<file path="src/rtl/stopwatch_key_ctrl.sv">
// -----------------------------------------------------------------------------
// stopwatch_key_ctrl
//
// Upstream control stage for the stopwatch counter chain. Two raw active-low
// board keys (S5 = clear, S6 = start/stop) are synchronised, debounced and
// turned into single-cycle events. Those events drive a start/pause/clear
// state machine. The machine produces a run-enable level and a stretched
// clear pulse that every digit counter shares, so all digits start, stop and
// clear together.
//
// Optional feature, selected by the macro KEY_LONGPRESS_CLEAR_EN:
//   defined   - S6 toggles run/pause on release, and only when the hold was
//               shorter than LONG_CYCLES. Holding S6 for LONG_CYCLES raises
//               one clear event. The FSM acts on that event only in
//               IDLE/PAUSE. The release that ends a long hold produces nothing.
//   undefined - S6 toggles on press. S5 is the only clear source, and no
//               long-press counter is built.
//
// Parameters
//   DEB_CYCLES   cp cycles a key level must stay stable before it is accepted
//   CLR_CYCLES   cp cycles clr is held high in the CLEAR state
//   LONG_CYCLES  cp cycles of S6 hold that count as a long press
//
// Ports
//   cp         in   system clock; every flop uses its rising edge
//   reset      in   synchronous reset, active-low
//   key_clr_n  in   raw S5 key, asynchronous, 0 = pressed
//   key_run_n  in   raw S6 key, asynchronous, 0 = pressed
//   run        out  1 = counters advance, 0 = counters hold
//   clr        out  1 = clear all digit counters
//   state      out  FSM state: 00 IDLE, 01 RUN, 10 PAUSE, 11 CLEAR
//
// Timing: the FSM is registered, and run/clr decode directly from the state
// register. A clean press therefore shows up on the outputs
// 2 (sync) + DEB_CYCLES (debounce) + 1 (event register) + 1 (state register)
// cp edges after the first edge that samples the key low.
// -----------------------------------------------------------------------------
module stopwatch_key_ctrl #(
  parameter int DEB_CYCLES  = 1_000_000,
  parameter int CLR_CYCLES  = 1_000_000,
  parameter int LONG_CYCLES = 100_000_000
) (
  input  logic       cp,
  input  logic       reset,
  input  logic       key_clr_n,
  input  logic       key_run_n,
  output logic       run,
  output logic       clr,
  output logic [1:0] state
);

  // Counter widths. Each counter has at least one bit, so a parameter of 1
  // still elaborates.
  localparam int DEB_W = (DEB_CYCLES > 1) ? $clog2(DEB_CYCLES) : 1;
  localparam int CLR_W = (CLR_CYCLES > 1) ? $clog2(CLR_CYCLES) : 1;

  localparam logic [DEB_W-1:0] DEB_LAST = DEB_W'(DEB_CYCLES - 1);
  localparam logic [CLR_W-1:0] CLR_LAST = CLR_W'(CLR_CYCLES - 1);

  // Reject nonsensical configurations at elaboration time.
  if (DEB_CYCLES < 1 || CLR_CYCLES < 1 || LONG_CYCLES < 1) begin : g_bad_params
    $error("stopwatch_key_ctrl: DEB_CYCLES, CLR_CYCLES and LONG_CYCLES must be >= 1");
  end

  typedef enum logic [1:0] {
    S_IDLE  = 2'b00,
    S_RUN   = 2'b01,
    S_PAUSE = 2'b10,
    S_CLEAR = 2'b11
  } state_t;

  // ---------------------------------------------------------------------------
  // Per-key synchroniser and debouncer.
  // Index 0 is S5 (clear) and index 1 is S6 (run).
  // ---------------------------------------------------------------------------
  logic [1:0] raw_n;
  logic [1:0] deb_lvl;   // debounced level, 1 = released
  logic [1:0] deb_prev;  // debounced level one cycle earlier

  assign raw_n = {key_run_n, key_clr_n};

  for (genvar k = 0; k < 2; k++) begin : g_key
    logic             sync1_q;
    logic             sync2_q;
    logic             deb_q;
    logic             deb_d_q;
    logic [DEB_W-1:0] cnt_q;

    always_ff @(posedge cp) begin
      if (!reset) begin
        sync1_q <= 1'b1;
        sync2_q <= 1'b1;
        deb_q   <= 1'b1;
        deb_d_q <= 1'b1;
        cnt_q   <= '0;
      end else begin
        sync1_q <= raw_n[k];
        sync2_q <= sync1_q;
        deb_d_q <= deb_q;
        // The counter runs only while the synced key disagrees with the
        // accepted level. Any agreement restarts it, so a bounce shorter than
        // DEB_CYCLES never reaches the terminal count.
        if (sync2_q == deb_q) begin
          cnt_q <= '0;
        end else if (cnt_q == DEB_LAST) begin
          deb_q <= sync2_q;
          cnt_q <= '0;
        end else begin
          cnt_q <= cnt_q + 1'b1;
        end
      end
    end

    assign deb_lvl[k]  = deb_q;
    assign deb_prev[k] = deb_d_q;
  end

  // ---------------------------------------------------------------------------
  // Event generation. Events are registered one cycle behind the debounced
  // edge, so the FSM sees clean single-cycle pulses.
  // ---------------------------------------------------------------------------
  logic run_evt_q;
  logic clr_evt_q;

`ifdef KEY_LONGPRESS_CLEAR_EN
  // The counter holds the number of cycles S6 has been debounced-pressed. It
  // saturates at LONG_CYCLES, so at release time it shows whether the hold was
  // long.
  localparam int LONG_W = $clog2(LONG_CYCLES + 1);
  localparam logic [LONG_W-1:0] LONG_MAX = LONG_W'(LONG_CYCLES);
  localparam logic [LONG_W-1:0] LONG_HIT = LONG_W'(LONG_CYCLES - 1);

  logic [LONG_W-1:0] long_cnt_q;
  logic              clr_fall;
  logic              run_rise;
  logic              long_hit;

  assign clr_fall = deb_prev[0] & ~deb_lvl[0];
  assign run_rise = ~deb_prev[1] & deb_lvl[1];
  // Counting stops at LONG_MAX, so the counter holds LONG_HIT for exactly one
  // cycle per hold. That gives a single clear event.
  assign long_hit = ~deb_lvl[1] && (long_cnt_q == LONG_HIT);

  always_ff @(posedge cp) begin
    if (!reset) begin
      long_cnt_q <= '0;
      run_evt_q  <= 1'b0;
      clr_evt_q  <= 1'b0;
    end else begin
      if (deb_lvl[1]) begin
        long_cnt_q <= '0;
      end else if (long_cnt_q != LONG_MAX) begin
        long_cnt_q <= long_cnt_q + 1'b1;
      end
      // On the release cycle the counter still holds the length of the hold.
      run_evt_q <= run_rise && (long_cnt_q != LONG_MAX);
      clr_evt_q <= clr_fall || long_hit;
    end
  end
`else
  always_ff @(posedge cp) begin
    if (!reset) begin
      run_evt_q <= 1'b0;
      clr_evt_q <= 1'b0;
    end else begin
      run_evt_q <= deb_prev[1] & ~deb_lvl[1];
      clr_evt_q <= deb_prev[0] & ~deb_lvl[0];
    end
  end
`endif

  // ---------------------------------------------------------------------------
  // Start / pause / clear state machine
  // ---------------------------------------------------------------------------
  state_t           state_q;
  state_t           state_nxt;
  logic [CLR_W-1:0] clr_cnt_q;

  always_ff @(posedge cp) begin
    if (!reset) begin
      state_q <= S_IDLE;
    end else begin
      state_q <= state_nxt;
    end
  end

  // The counter measures time spent in CLEAR and sits at zero everywhere else.
  // A reset during CLEAR returns it to zero along with the state.
  always_ff @(posedge cp) begin
    if (!reset) begin
      clr_cnt_q <= '0;
    end else if (state_q == S_CLEAR && clr_cnt_q != CLR_LAST) begin
      clr_cnt_q <= clr_cnt_q + 1'b1;
    end else begin
      clr_cnt_q <= '0;
    end
  end

  always_comb begin
    state_nxt = state_q;
    case (state_q)
      // Clear wins over a simultaneous run event.
      S_IDLE, S_PAUSE: begin
        if (clr_evt_q) begin
          state_nxt = S_CLEAR;
        end else if (run_evt_q) begin
          state_nxt = S_RUN;
        end
      end
      // Clear is ignored while running, and a simultaneous clear is dropped.
      S_RUN: begin
        if (run_evt_q) begin
          state_nxt = S_PAUSE;
        end
      end
      // Every event is ignored until the clear pulse has been fully stretched.
      S_CLEAR: begin
        if (clr_cnt_q == CLR_LAST) begin
          state_nxt = S_IDLE;
        end
      end
      default: state_nxt = S_IDLE;
    endcase
  end

  assign run   = (state_q == S_RUN);
  assign clr   = (state_q == S_CLEAR);
  assign state = state_q;

endmodule

</file>
<file path="config.mk">
export PLATFORM = ihp-sg13g2
export DESIGN_NAME = stopwatch_key_ctrl
export DESIGN_NICKNAME = d
export VERILOG_FILES = /design/src/rtl/stopwatch_key_ctrl.sv
export SDC_FILE = /design/constraint.sdc
export NUM_CORES = 1
export LEC_CHECK = 0
export BUFFER_PORTS_ARGS = -buffer_cell sg13g2_buf_4
export CORE_MARGIN = 25
export CORE_UTILIZATION = 47
export CTS_CLUSTER_SIZE = 4
export DETAILED_ROUTE_END_ITERATION = 6
export PLACE_DENSITY = 0.76
export SYNTH_ARGS = -nofsm -noshare
export SYNTH_HDL_FRONTEND = slang
export SYNTH_SLANG_ARGS = --single-unit
</file>
<file path="constraint.sdc">
create_clock -name cp -period 1.48 [get_ports cp]
set_input_delay 0.222 -clock cp [delete_from_list [all_inputs] [get_ports cp]]
set_output_delay 0.222 -clock cp [all_outputs]
set_load 0.02 [all_outputs]
</file>
==> flow_metrics.env, run 1 <==
export IMPL_status="finished with violations"
export IMPL_violations="fanout limit"
export IMPL_grt_pass1_vias=2758
export IMPL_cts_tree="built"
export IMPL_r2r_end="clr_cnt_q[19]"
export IMPL_p_per_area_nw_per_um2=526
export IMPL_numCtsBuffers=17
export IMPL_setup_viol=0
export IMPL_place_area_um2=7170
export IMPL_clock_sinks=72
export IMPL_place_gp_congestion=0.478
export IMPL_clk_pin_slew_worst_paths_ns=0.03
export IMPL_die_area_um2=28300
export IMPL_htreeDepth=4
export IMPL_synthTopCellsByArea="dfrbpq_1, xnor2_1, nor2_1"
export IMPL_initial_utilization=0.492
export IMPL_worstPathRequired_ns=1.69
export IMPL_wl_per_cell_um=18.7
export IMPL_power_leakage_nw=388
export IMPL_clock_latency_ns=0.33
export IMPL_max_freq_mhz=763
export IMPL_power_switching_uw=554
export IMPL_r2r_start="clr_cnt_q[1]"
export IMPL_period_share=0.886
export IMPL_grt_max_degree=17
export IMPL_vias_per_cell=5.57
export IMPL_yosys_warnings=1
export IMPL_tns_ns=0
export IMPL_pwr_share_seq=0.653
export IMPL_path_cells="nand4_1, buf_1, or4_1, buf_1, or3_1, a21oi_1"
export IMPL_ys_flop_type="dfrbpq_1"
export IMPL_rows=30
export IMPL_holdBufCountCts=0
export IMPL_relSlewSlack=0.873
export IMPL_grt_pass1_wl_mm=15.6
export IMPL_critPathLaunchType="flip-flop"
export IMPL_syn_area_per_cell_um2=17.5
export IMPL_crit_top_cell="buf_1"
export IMPL_grt_ovfl_total=0
export IMPL_switching_share=0.138
export IMPL_hold_end="g_key[0].sync1_q"
export IMPL_drive_gt1_frac=0.0582
export IMPL_reg2reg_slack_ns=0.17
export IMPL_synthesis_area_um2=6560
export IMPL_cts_setup_buffers=0
export IMPL_io_pins=8
export IMPL_path_class="flip-flop to flip-flop"
export IMPL_synth_cell_types=28
export IMPL_chipHeight_um=168
export IMPL_intPower_mw=3.45
export IMPL_core_area_um2=13300
export IMPL_vias=2678
export IMPL_drv_fanout=1
export IMPL_yosysTopAreaCellShare=0.538
export IMPL_tapCellCount=0
export IMPL_hold_violations=0
export IMPL_clockRootBuffer="buf_4"
export IMPL_fin_nets=479
export IMPL_drtIter0Drc=103
export IMPL_placed_cells=456
export IMPL_drc=0
export IMPL_drt_pass1_iterations=4
export IMPL_die_w_um=168
export IMPL_antenna_found_initial=0
export IMPL_combPwrFrac=0.010
export IMPL_power_frac_clock=0.337
export IMPL_cap_violations=0
export IMPL_yosysTopAreaCell="dfrbpq_1"
export IMPL_gr_usage_all_layers=0.0468
export IMPL_worst_path_largest_cell_delay_ns=0.25
export IMPL_cts_max_path_buffers=2
export IMPL_hold_path_startpoint="key_clr_n"
export IMPL_r2r_cells=6
export IMPL_nFillCells=716
export IMPL_arrival_ns=1.52
export IMPL_critPathMaxFanout=8
export IMPL_area_delta_synth_final_pct=16.1
export IMPL_post_cts_resized=0
export IMPL_endpoint_kind="flip-flop"
export IMPL_ys_seq_area_frac=0.538
export IMPL_portBuffers=7
export IMPL_finalCriticalPeriod_ns=1.31
export IMPL_syn_instance_count=375
export IMPL_min_path_cells=2
export IMPL_dpl_hpwl_mm=6.60
export IMPL_fin_skew_ns=0.00453
export IMPL_cpMaxStageDelayCell="or4_1"
export IMPL_ys_ff_latch=72
export IMPL_wl_mm=9.00
export IMPL_num_antenna_cells=0
export IMPL_final_antenna_net_count=0
export IMPL_ir_worst_vdd_mv=5.58
export IMPL_drv_slew=0
export IMPL_hold_class="input pin to flip-flop"
export IMPL_rsz0062_at_grt="no"
export IMPL_layoutNonFillerInstCount=481
export IMPL_tightest_slew_ns=0.319
export IMPL_design_area_um2=7610
-- area by class of cell --
type / count / area [um2] / share of cell area
Sequential cell: 72 / 3530 / 0.464
Timing Repair Buffer: 27 / 247 / 0.0324
Inverter: 22 / 120 / 0.0157
Clock inverter: 8 / 43.5 / 0.00572
Multi-Input combinational cell: 263 / 2760 / 0.362
Tie cell: 72 / 523 / 0.0687
Clock buffer: 17 / 392 / 0.0515
-- worst max-delay path by stage --
stage	start	endpoint	cells after the start
after CTS	clr_cnt_q[2]	clr_cnt_q[19]	6
after global routing	clr_cnt_q[2]	clr_cnt_q[19]	6
after floorplan	g_key[0].cnt_q[1]	g_key[0].cnt_q[19]	5
after detailed placement	clr_cnt_q[2]	clr_cnt_q[19]	6
after global placement	clr_cnt_q[0]	clr_cnt_q[19]	6
final	clr_cnt_q[1]	clr_cnt_q[19]	6
-- through the flow --
| step | utilization | power (mW) | hold WS (ns) | setup WS (ns) |
|---|---|---|---|---|
| floorplan | - | 2.67 | 0.241 | 0.355 |
| global placement | 0.538 | 2.68 | 0.244 | 0.235 |
| detailed placement | 0.538 | 2.68 | 0.246 | 0.210 |
| CTS | 0.570 | 4.04 | 0.0393 | 0.188 |
| global route | 0.570 | 4.14 | 0.0303 | 0.0913 |
| finish | 0.570 | 4.01 | 0.0524 | 0.169 |
-- cells in the mapped netlist (4+ instances only) --
| library cell | count |
|---|---|
| a21oi_1 | 7 |
| and2_1 | 8 |
| buf_1 | 8 |
| buf_2 | 8 |
| dfrbpq_1 | 72 |
| inv_1 | 22 |
| nand2_1 | 16 |
| nand2b_1 | 12 |
| nand3_1 | 13 |
| nand4_1 | 19 |
| nor2_1 | 49 |
| nor2b_1 | 5 |
| nor3_1 | 27 |
| nor4_1 | 18 |
| o21ai_1 | 14 |
| or3_1 | 7 |
| or4_1 | 4 |
| xnor2_1 | 39 |
| xor2_1 | 9 |
-- logic make-up after synthesis --
group | count (synthesis) | synth area share
simple gates | 188 | 0.270
flops | 72 | 0.538
xor+xnor | 48 | 0.106
buf+inv | 39 | 0.0404
compound gates | 24 | 0.0357
mux | 3 | 0.00830
other cells | 1 | 0.00111
-- layer usage --
layer,track usage,part of all wire,wire [um],vias to the layer above
Metal5,0,0,0,-
Metal4,0.00126,0.019,175,0
Metal3,0.0746,0.44,3940,38
Metal2,0.116,0.54,4890,1160
Metal1,-,-,-,1480
-- flip-flops by register name, indices dropped and copies added (netlist names) --
register,count
g_key.sync1_q,2
g_key.cnt_q,40
g_key.deb_q,2
g_key.deb_d_q,2
run_evt_q,1
clr_evt_q,1
g_key.sync2_q,2
state,2
clr_cnt_q,20
-- power by group through the flow --
stage	Combinational, mW	Clock (mW)	Sequential [mW]
finish	0.0406	1.35	2.61
global route	0.0482	1.48	2.61
CTS	0.0386	1.39	2.61
detailed placement	0.0384	0	2.64
global placement	0.0378	0	2.64
floorplan	0.0303	0	2.64
-- placed cells by master (no fill, tap or decap) --
cell type,Yosys,routed
or4_1,4,4
and4_1,3,3
nand4_1,19,19
xor2_1,9,9
a21oi_1,7,7
buf_1,8,20
nand3_1,13,13
nand2b_1,12,12
and3_1,2,2
buf_4,1,8
nor2_1,49,49
dfrbpq_1,72,72
a221oi_1,3,3
nor4_1,18,18
buf_8,0,16
o21ai_1,14,14
nand3b_1,1,1
and3_2,1,1
nand2_1,16,16
xnor2_1,39,39
nor3_1,27,27
nor4_2,3,3
mux2_1,3,3
inv_1,22,30
tiehi,1,72
and2_1,8,8
or3_1,7,7
nor2b_1,5,5
-- critical path, delay by kind of cell (launching register included) --
family,cells,cell delay (ns)
AND/OR/NAND/NOR,3,0.59
buffers and inverters,2,0.31
flip-flops,1,0.22
AO/OA/AOI/OAI,1,0.08
No activity file was read; power rests on OpenSTA's default activity.
==> run 2: changes to the inputs <==
Settings changed: ABC_AREA set to 1.
==> run 2 against run 1 <==
Net effect: the flow finishes with violations (fanout limit, setup timing); via count rose by 4.2%; clock power barely moved; synthesized area fell by 6.5%; register-to-register slack got worse by 0.22 ns; final cell count rose by 13%; wire length fell by 3.8%; first-iteration DRC count rose by 84%; worst hold slack got worse by 0.0084 ns; design area rose by 1.4%; synthesized cell count rose by 3.2%; clock skew fell by 0.0021 ns; fmax fell by 14%; largest power group unchanged.
==> flow_metrics.env, run 2 <==
export IMPL_status="finished with violations"
export IMPL_violations="fanout limit, setup timing"
export IMPL_syn_area_per_cell_um2=15.8
export IMPL_tns_ns=-0.112
export IMPL_fin_nets=541
export IMPL_ir_worst_vdd_mv=7.09
export IMPL_core_area_um2=12400
export IMPL_numCtsBuffers=17
export IMPL_grt_max_degree=17
export IMPL_drv_slew=0
export IMPL_mostFrequentLayoutCells="inv_1, tiehi, dfrbpq_1, nor2_1, buf_1"
export IMPL_die_area_um2=27000
export IMPL_htreeDepth=4
export IMPL_num_antenna_cells=0
export IMPL_initial_utilization=0.493
export IMPL_crit_top_cell="nor3_2"
export IMPL_layoutNonFillerInstCount=543
export IMPL_wl_per_cell_um=16.0
export IMPL_clock_latency_ns=0.33
export IMPL_hold_end="g_key[1].sync1_q"
export IMPL_cpMaxStageDelayCell="dfrbpq_2"
export IMPL_rows=29
export IMPL_rsz0062_at_grt="yes"
export IMPL_hold_path_startpoint="key_run_n"
export IMPL_synthesis_area_um2=6130
export IMPL_reg_top3="g_key.cnt_q x40, clr_cnt_q x20"
export IMPL_cp_top_family="simple AND/OR/NAND/NOR gates"
export IMPL_portBuffers=7
export IMPL_placed_cells=482
export IMPL_min_path_cells=2
export IMPL_synth_cell_types=22
export IMPL_clk_pin_slew_worst_paths_ns=0.03
export IMPL_drtIter0Drc=190
export IMPL_regMostFlops="g_key.cnt_q"
export IMPL_r2r_start="g_key[1].cnt_q[1]"
export IMPL_worst_path_largest_cell_delay_ns=0.20
export IMPL_syn_instance_count=387
export IMPL_post_route_util=0.621
export IMPL_grt_pass1_vias=2699
export IMPL_synth_most_common_cell="inv_1"
export IMPL_clock_sinks=72
export IMPL_yosysTopAreaCell="dfrbpq_1"
export IMPL_synth_common_cells="inv_1, dfrbpq_1, nor2_1"
export IMPL_finalCriticalPeriod_ns=1.53
export IMPL_cts_max_path_buffers=2
export IMPL_place_area_um2=6870
export IMPL_drc=0
export IMPL_critPathLaunchType="flip-flop"
export IMPL_ys_flop_type="dfrbpq_1"
export IMPL_drv_fanout=1
export IMPL_place_gp_congestion=0.481
export IMPL_tapCellCount=0
export IMPL_ys_seq_area_frac=0.576
export IMPL_synthTopCellsByArea="dfrbpq_1, nor2_1, nor3_1"
export IMPL_arrival_ns=1.75
export IMPL_grt_pass1_wl_mm=14.2
export IMPL_area_delta_synth_final_pct=25.9
export IMPL_critPathMaxFanout=3
export IMPL_endpoint_kind="flip-flop"
export IMPL_antenna_found_initial=0
export IMPL_worstPathRequired_ns=1.70
export IMPL_r2r_cells=10
export IMPL_hold_class="input pin to flip-flop"
export IMPL_reg2reg_slack_ns=-0.05
export IMPL_path_cells="nand2_2, nor3_2, nand4_1, nor3_2, nand4_1, nor3_2, nand3_1, nor3_2, buf_1, nor2_2"
export IMPL_grt_ovfl_total=0
export IMPL_cts_tree="built"
export IMPL_path_class="flip-flop to flip-flop"
export IMPL_gr_usage_all_layers=0.0455
export IMPL_fin_skew_ns=0.00245
export IMPL_drive_gt1_frac=0.157
export IMPL_holdWs_ns=0.0440
export IMPL_clockRootBuffer="buf_4"
export IMPL_design_area_um2=7710
export IMPL_yosys_warnings=1
export IMPL_hold_violations=0
export IMPL_setup_viol=4
export IMPL_nFillCells=630
export IMPL_period_share=1.03
export IMPL_crit_cells=10
export IMPL_p_per_area_nw_per_um2=518
export IMPL_drt_pass1_iterations=4
export IMPL_path_buf_inv=1
export IMPL_wl_mm=8.66
export IMPL_layout_commonest_cell="inv_1"
export IMPL_power_leakage_nw=332
export IMPL_final_antenna_net_count=0
export IMPL_chipHeight_um=164
export IMPL_ys_ff_latch=72
export IMPL_io_pins=8
export IMPL_vias_per_cell=5.14
export IMPL_r2r_end="g_key[1].cnt_q[18]"
export IMPL_vias=2790
export IMPL_tightest_slew_ns=0.191
export IMPL_yosysTopAreaCellShare=0.576
export IMPL_relSlewSlack=0.924
export IMPL_die_w_um=164
export IMPL_largest_reg_flops=40
export IMPL_layout_setup_ws_ns=-0.0507
export IMPL_max_freq_mhz=653
export IMPL_cap_violations=0
export IMPL_dpl_hpwl_mm=5.85
[run 2: changes by cell type in the layout (fill, tap and decap cells not counted), moves of 7 or more]
cell	before	now
buf_1	20	50
dfrbpq_1	72	63
dfrbpq_2	0	9
inv_1	30	79
nand2_1	16	23
nand2b_1	12	4
nor2_1	49	59
nor2_2	0	10
nor3_1	27	45
nor3_2	0	26
nor4_1	18	4
or3_1	7	0
xnor2_1	39	0
xor2_1	9	0
[run 2: metrics by stage]
stage               worst slack, ns  total power [mW]
detailed placement          -0.0340              2.68
global placement             0.0175              2.68
finish                      -0.0507              4.00
global route                 -0.266              4.13
CTS                        -0.00664              4.03
floorplan                     0.138              2.67
[run 2: worst max-delay path by stage]
stage	from	endpoint	slack, ns
4_1_cts	g_key[0].cnt_q[1]	g_key[0].cnt_q[12]	-0.007
3_3_place_gp	g_key[0].cnt_q[0]	g_key[0].cnt_q[17]	0.02
6_report	g_key[1].cnt_q[1]	g_key[1].cnt_q[18]	-0.05
5_1_grt	g_key[1].cnt_q[0]	g_key[1].cnt_q[18]	-0.27
2_1_floorplan	clr_cnt_q[0]	clr_cnt_q[17]	0.14
3_5_place_dp	g_key[0].cnt_q[0]	g_key[0].cnt_q[17]	-0.03
[run 2: logic make-up after synthesis]
kind of cell	after synthesis	share of synthesized area
flops	72	0.576
buf+inv	81	0.0734
other cells	1	0.00118
compound gates	19	0.0287
simple gates	214	0.321
[run 2: timing repair]
action / CTS / global route
hold buffers: 0 / 0
endpoints found under the hold margin: 0 / 0
gates resized for setup: 4 / 34
endpoints found under the setup margin: 7 / 39
gates cloned: 0 / 0
setup buffers: 18 / 23
pin swaps: 4 / 25
[run 2: cell type report]
cell class                      instances  area (um2)  area share
Sequential cell                        72        3540       0.460
Multi-Input combinational cell        233        2230       0.290
Timing Repair Buffer                   64         539      0.0699
Tie cell                               72         523      0.0678
Inverter                               77         437      0.0567
Clock buffer                           17         392      0.0508
Clock inverter                          8        43.5     0.00565
[run 2: layer usage]
layer   vias to the layer above  routed length (um)  GRT usage
Metal1                     1548                   -          -
Metal3                       68                3580     0.0734
Metal2                     1174                4830      0.113
Metal5                        -                   0          0
Metal4                        0                 252          0
[run 2: worst register-to-register path: cells and delay by family, from the launching register on]
family / cells / stage delay (ns)
AND/OR/NAND/NOR: 9 / 1.13
buffers and inverters: 1 / 0.10
flip-flops: 1 / 0.20
[run 2: power by group]
group / switching [mW] / internal (mW)
Clock: 0.510 / 0.830
Combinational: 0.0318 / 0.00972
Sequential: 0.00208 / 2.61
==> run 3: changes to the inputs <==
Settings changed: GPL_TIMING_DRIVEN set to 0.
Clock period 1.48 ns to 1.9 ns, I/O delays scaled along.
==> run 3 against run 2 <==
Net effect: critical path type unchanged; sequential power shrank 22%; the flow finishes with violations (fanout limit); via count shrank 9.8%; worst hold slack gained 0.064 ns; highest routed layer unchanged.
==> flow_metrics.env, run 3 (synthesized netlist as in run 2, its figures left out) <==
export IMPL_crit_top_cell="nor3_2"
export IMPL_drtIter0Drc=124
export IMPL_holdWs_ns=0.108
export IMPL_drt_pass1_iterations=4
export IMPL_chipHeight_um=164
export IMPL_post_cts_resized=0
export IMPL_wl_metal4_um=69
export IMPL_cpMaxStageDelayCell="dfrbpq_1"
export IMPL_regMostFlops="g_key.cnt_q"
export IMPL_path_class="flip-flop to flip-flop"
export IMPL_setup_viol=0
export IMPL_dr_max_layer_used="Metal4"
export IMPL_violations="fanout limit"
export IMPL_drive_gt1_frac=0.0949
export IMPL_dpl_hpwl_mm=6.01
export IMPL_place_area_um2=6770
export IMPL_reg_top3="g_key.cnt_q x40, clr_cnt_q x20"
export IMPL_antenna_found_initial=0
export IMPL_rsz0062_at_grt="no"
export IMPL_clock_latency_ns=0.34
export IMPL_p_per_area_nw_per_um2=431
export IMPL_htreeDepth=4
export IMPL_fin_nets=493
export IMPL_worst_path_largest_cell_delay_ns=0.21
export IMPL_rows=29
export IMPL_route_metal3_wl_mm=3.45
export IMPL_vias_per_cell=5.08
export IMPL_path_cells="nand2_1, nor3_2, nand4_1, nor3_2, nand4_1, nor3_2, nand3_1, buf_4, nor3_2, nor2b_1, nor2_1"
export IMPL_die_w_um=164
export IMPL_place_gp_congestion=0.474
export IMPL_grt_pass1_vias=2578
export IMPL_fin_skew_ns=0.00366
export IMPL_num_antenna_cells=0
export IMPL_period_share=0.849
export IMPL_finalCriticalPeriod_ns=1.61
export IMPL_numCtsBuffers=17
export IMPL_status="finished with violations"
export IMPL_cts_tree="built"
export IMPL_wl_mm=7.89
export IMPL_grt_max_degree=17
export IMPL_tns_ns=0
export IMPL_hold_violations=0
export IMPL_clock_sinks=72
export IMPL_clk_pin_slew_worst_paths_ns=0.03
export IMPL_holdBufCountCts=0
export IMPL_wl_per_cell_um=15.9
export IMPL_drv_slew=0
export IMPL_drt_metal2_wl_mm=4.37
export IMPL_drv_fanout=1
export IMPL_final_antenna_net_count=0
export IMPL_grt_ovfl_total=0
export IMPL_clockRootBuffer="buf_4"
export IMPL_worstPathRequired_ns=2.11
export IMPL_endpoint_kind="flip-flop"
export IMPL_r2r_cells=11
export IMPL_power_leakage_nw=354
export IMPL_layout_commonest_cell="inv_1"
export IMPL_tapCellCount=0
export IMPL_gr_usage_all_layers=0.0452
export IMPL_drc=0
export IMPL_area_delta_synth_final_pct=17.9
export IMPL_cap_violations=0
export IMPL_vias=2517
export IMPL_cts_max_path_buffers=2
export IMPL_grt_pass1_wl_mm=13.8
export IMPL_core_area_um2=12400
export IMPL_relSlewSlack=0.916
export IMPL_nFillCells=660
export IMPL_arrival_ns=1.83
export IMPL_critPathMaxFanout=4
export IMPL_min_path_cells=2
export IMPL_max_freq_mhz=620
export IMPL_hold_class="input pin to flip-flop"
export IMPL_io_pins=8
export IMPL_critPathLaunchType="flip-flop"
export IMPL_die_area_um2=27000
export IMPL_mostFrequentLayoutCells="inv_1, dfrbpq_1, tiehi, nor2_1, nor3_1"
export IMPL_initial_utilization=0.493
export IMPL_ir_worst_vdd_mv=6.09
export IMPL_portBuffers=7
export IMPL_largest_reg_flops=40
export IMPL_tightest_slew_ns=0.212
export IMPL_design_area_um2=7220
run 3: cell types whose count changed in the layout (fill, tap and decap cells not counted), moves of 7 or more:
cell	before	now
nor3_2	26	19
nor2_1	59	68
nor3_1	45	52
dfrbpq_2	9	0
dfrbpq_1	63	72
buf_1	50	8
nor2_2	10	1
run 3: area by class of cell:
type                       count  area (um2)  area share
timing repair buffer          12         145      0.0201
multi-input combinational    233        2140       0.297
clock inverter                 8        43.5     0.00603
sequential                    72        3530       0.488
inverter                      77         421      0.0583
clock buffer                  17         392      0.0543
tie                           72         523      0.0723
buffer                         4        29.0     0.00402
run 3: through the flow:
stage | power (mW) | instances | setup slack, ns | util
finish | 3.12 | 495 | 0.288 | 0.582
global route | 3.22 | 495 | 0.0335 | 0.582
CTS | 3.15 | 494 | 0.258 | 0.581
detailed placement | 2.09 | 469 | 0.190 | 0.545
global placement | 2.09 | 465 | 0.336 | 0.543
floorplan | 2.08 | 458 | 0.558 | -
run 3: where the power goes:
group          internal (mW)  switching (mW)
logic                0.00733          0.0250
registers               2.03         0.00152
clock network          0.647           0.400
total                   2.69           0.426
run 3: worst paths after layout:
| check | startpoint | to | slack [ns] |
|---|---|---|---|
| hold / removal | key_run_n | g_key[1].sync1_q | 0.11 |
| setup reg to reg | g_key[1].cnt_q[0] | g_key[1].cnt_q[19] | 0.29 |
| setup / recovery | g_key[1].cnt_q[0] | g_key[1].cnt_q[19] | 0.29 |
| hold reg to reg | g_key[1].deb_d_q | run_evt_q | 0.26 |
run 3: per-layer routing:
metal	vias up	global-route usage
Metal5	-	0
Metal4	0	0
Metal2	1052	0.115
Metal3	19	0.0705
Metal1	1446	-
run 3: critical path: cells and delay by family, from the launching register on:
family	cells	cell delay [ns]
DFF	1	0.21
buffers and inverters	1	0.10
and+or+nand+nor	10	1.18
run 3: timing repair:
action                     in CTS  in global routing
setup buffers                   0                  1
hold endpoints to repair        0                  0
setup endpoints to repair       0                  1
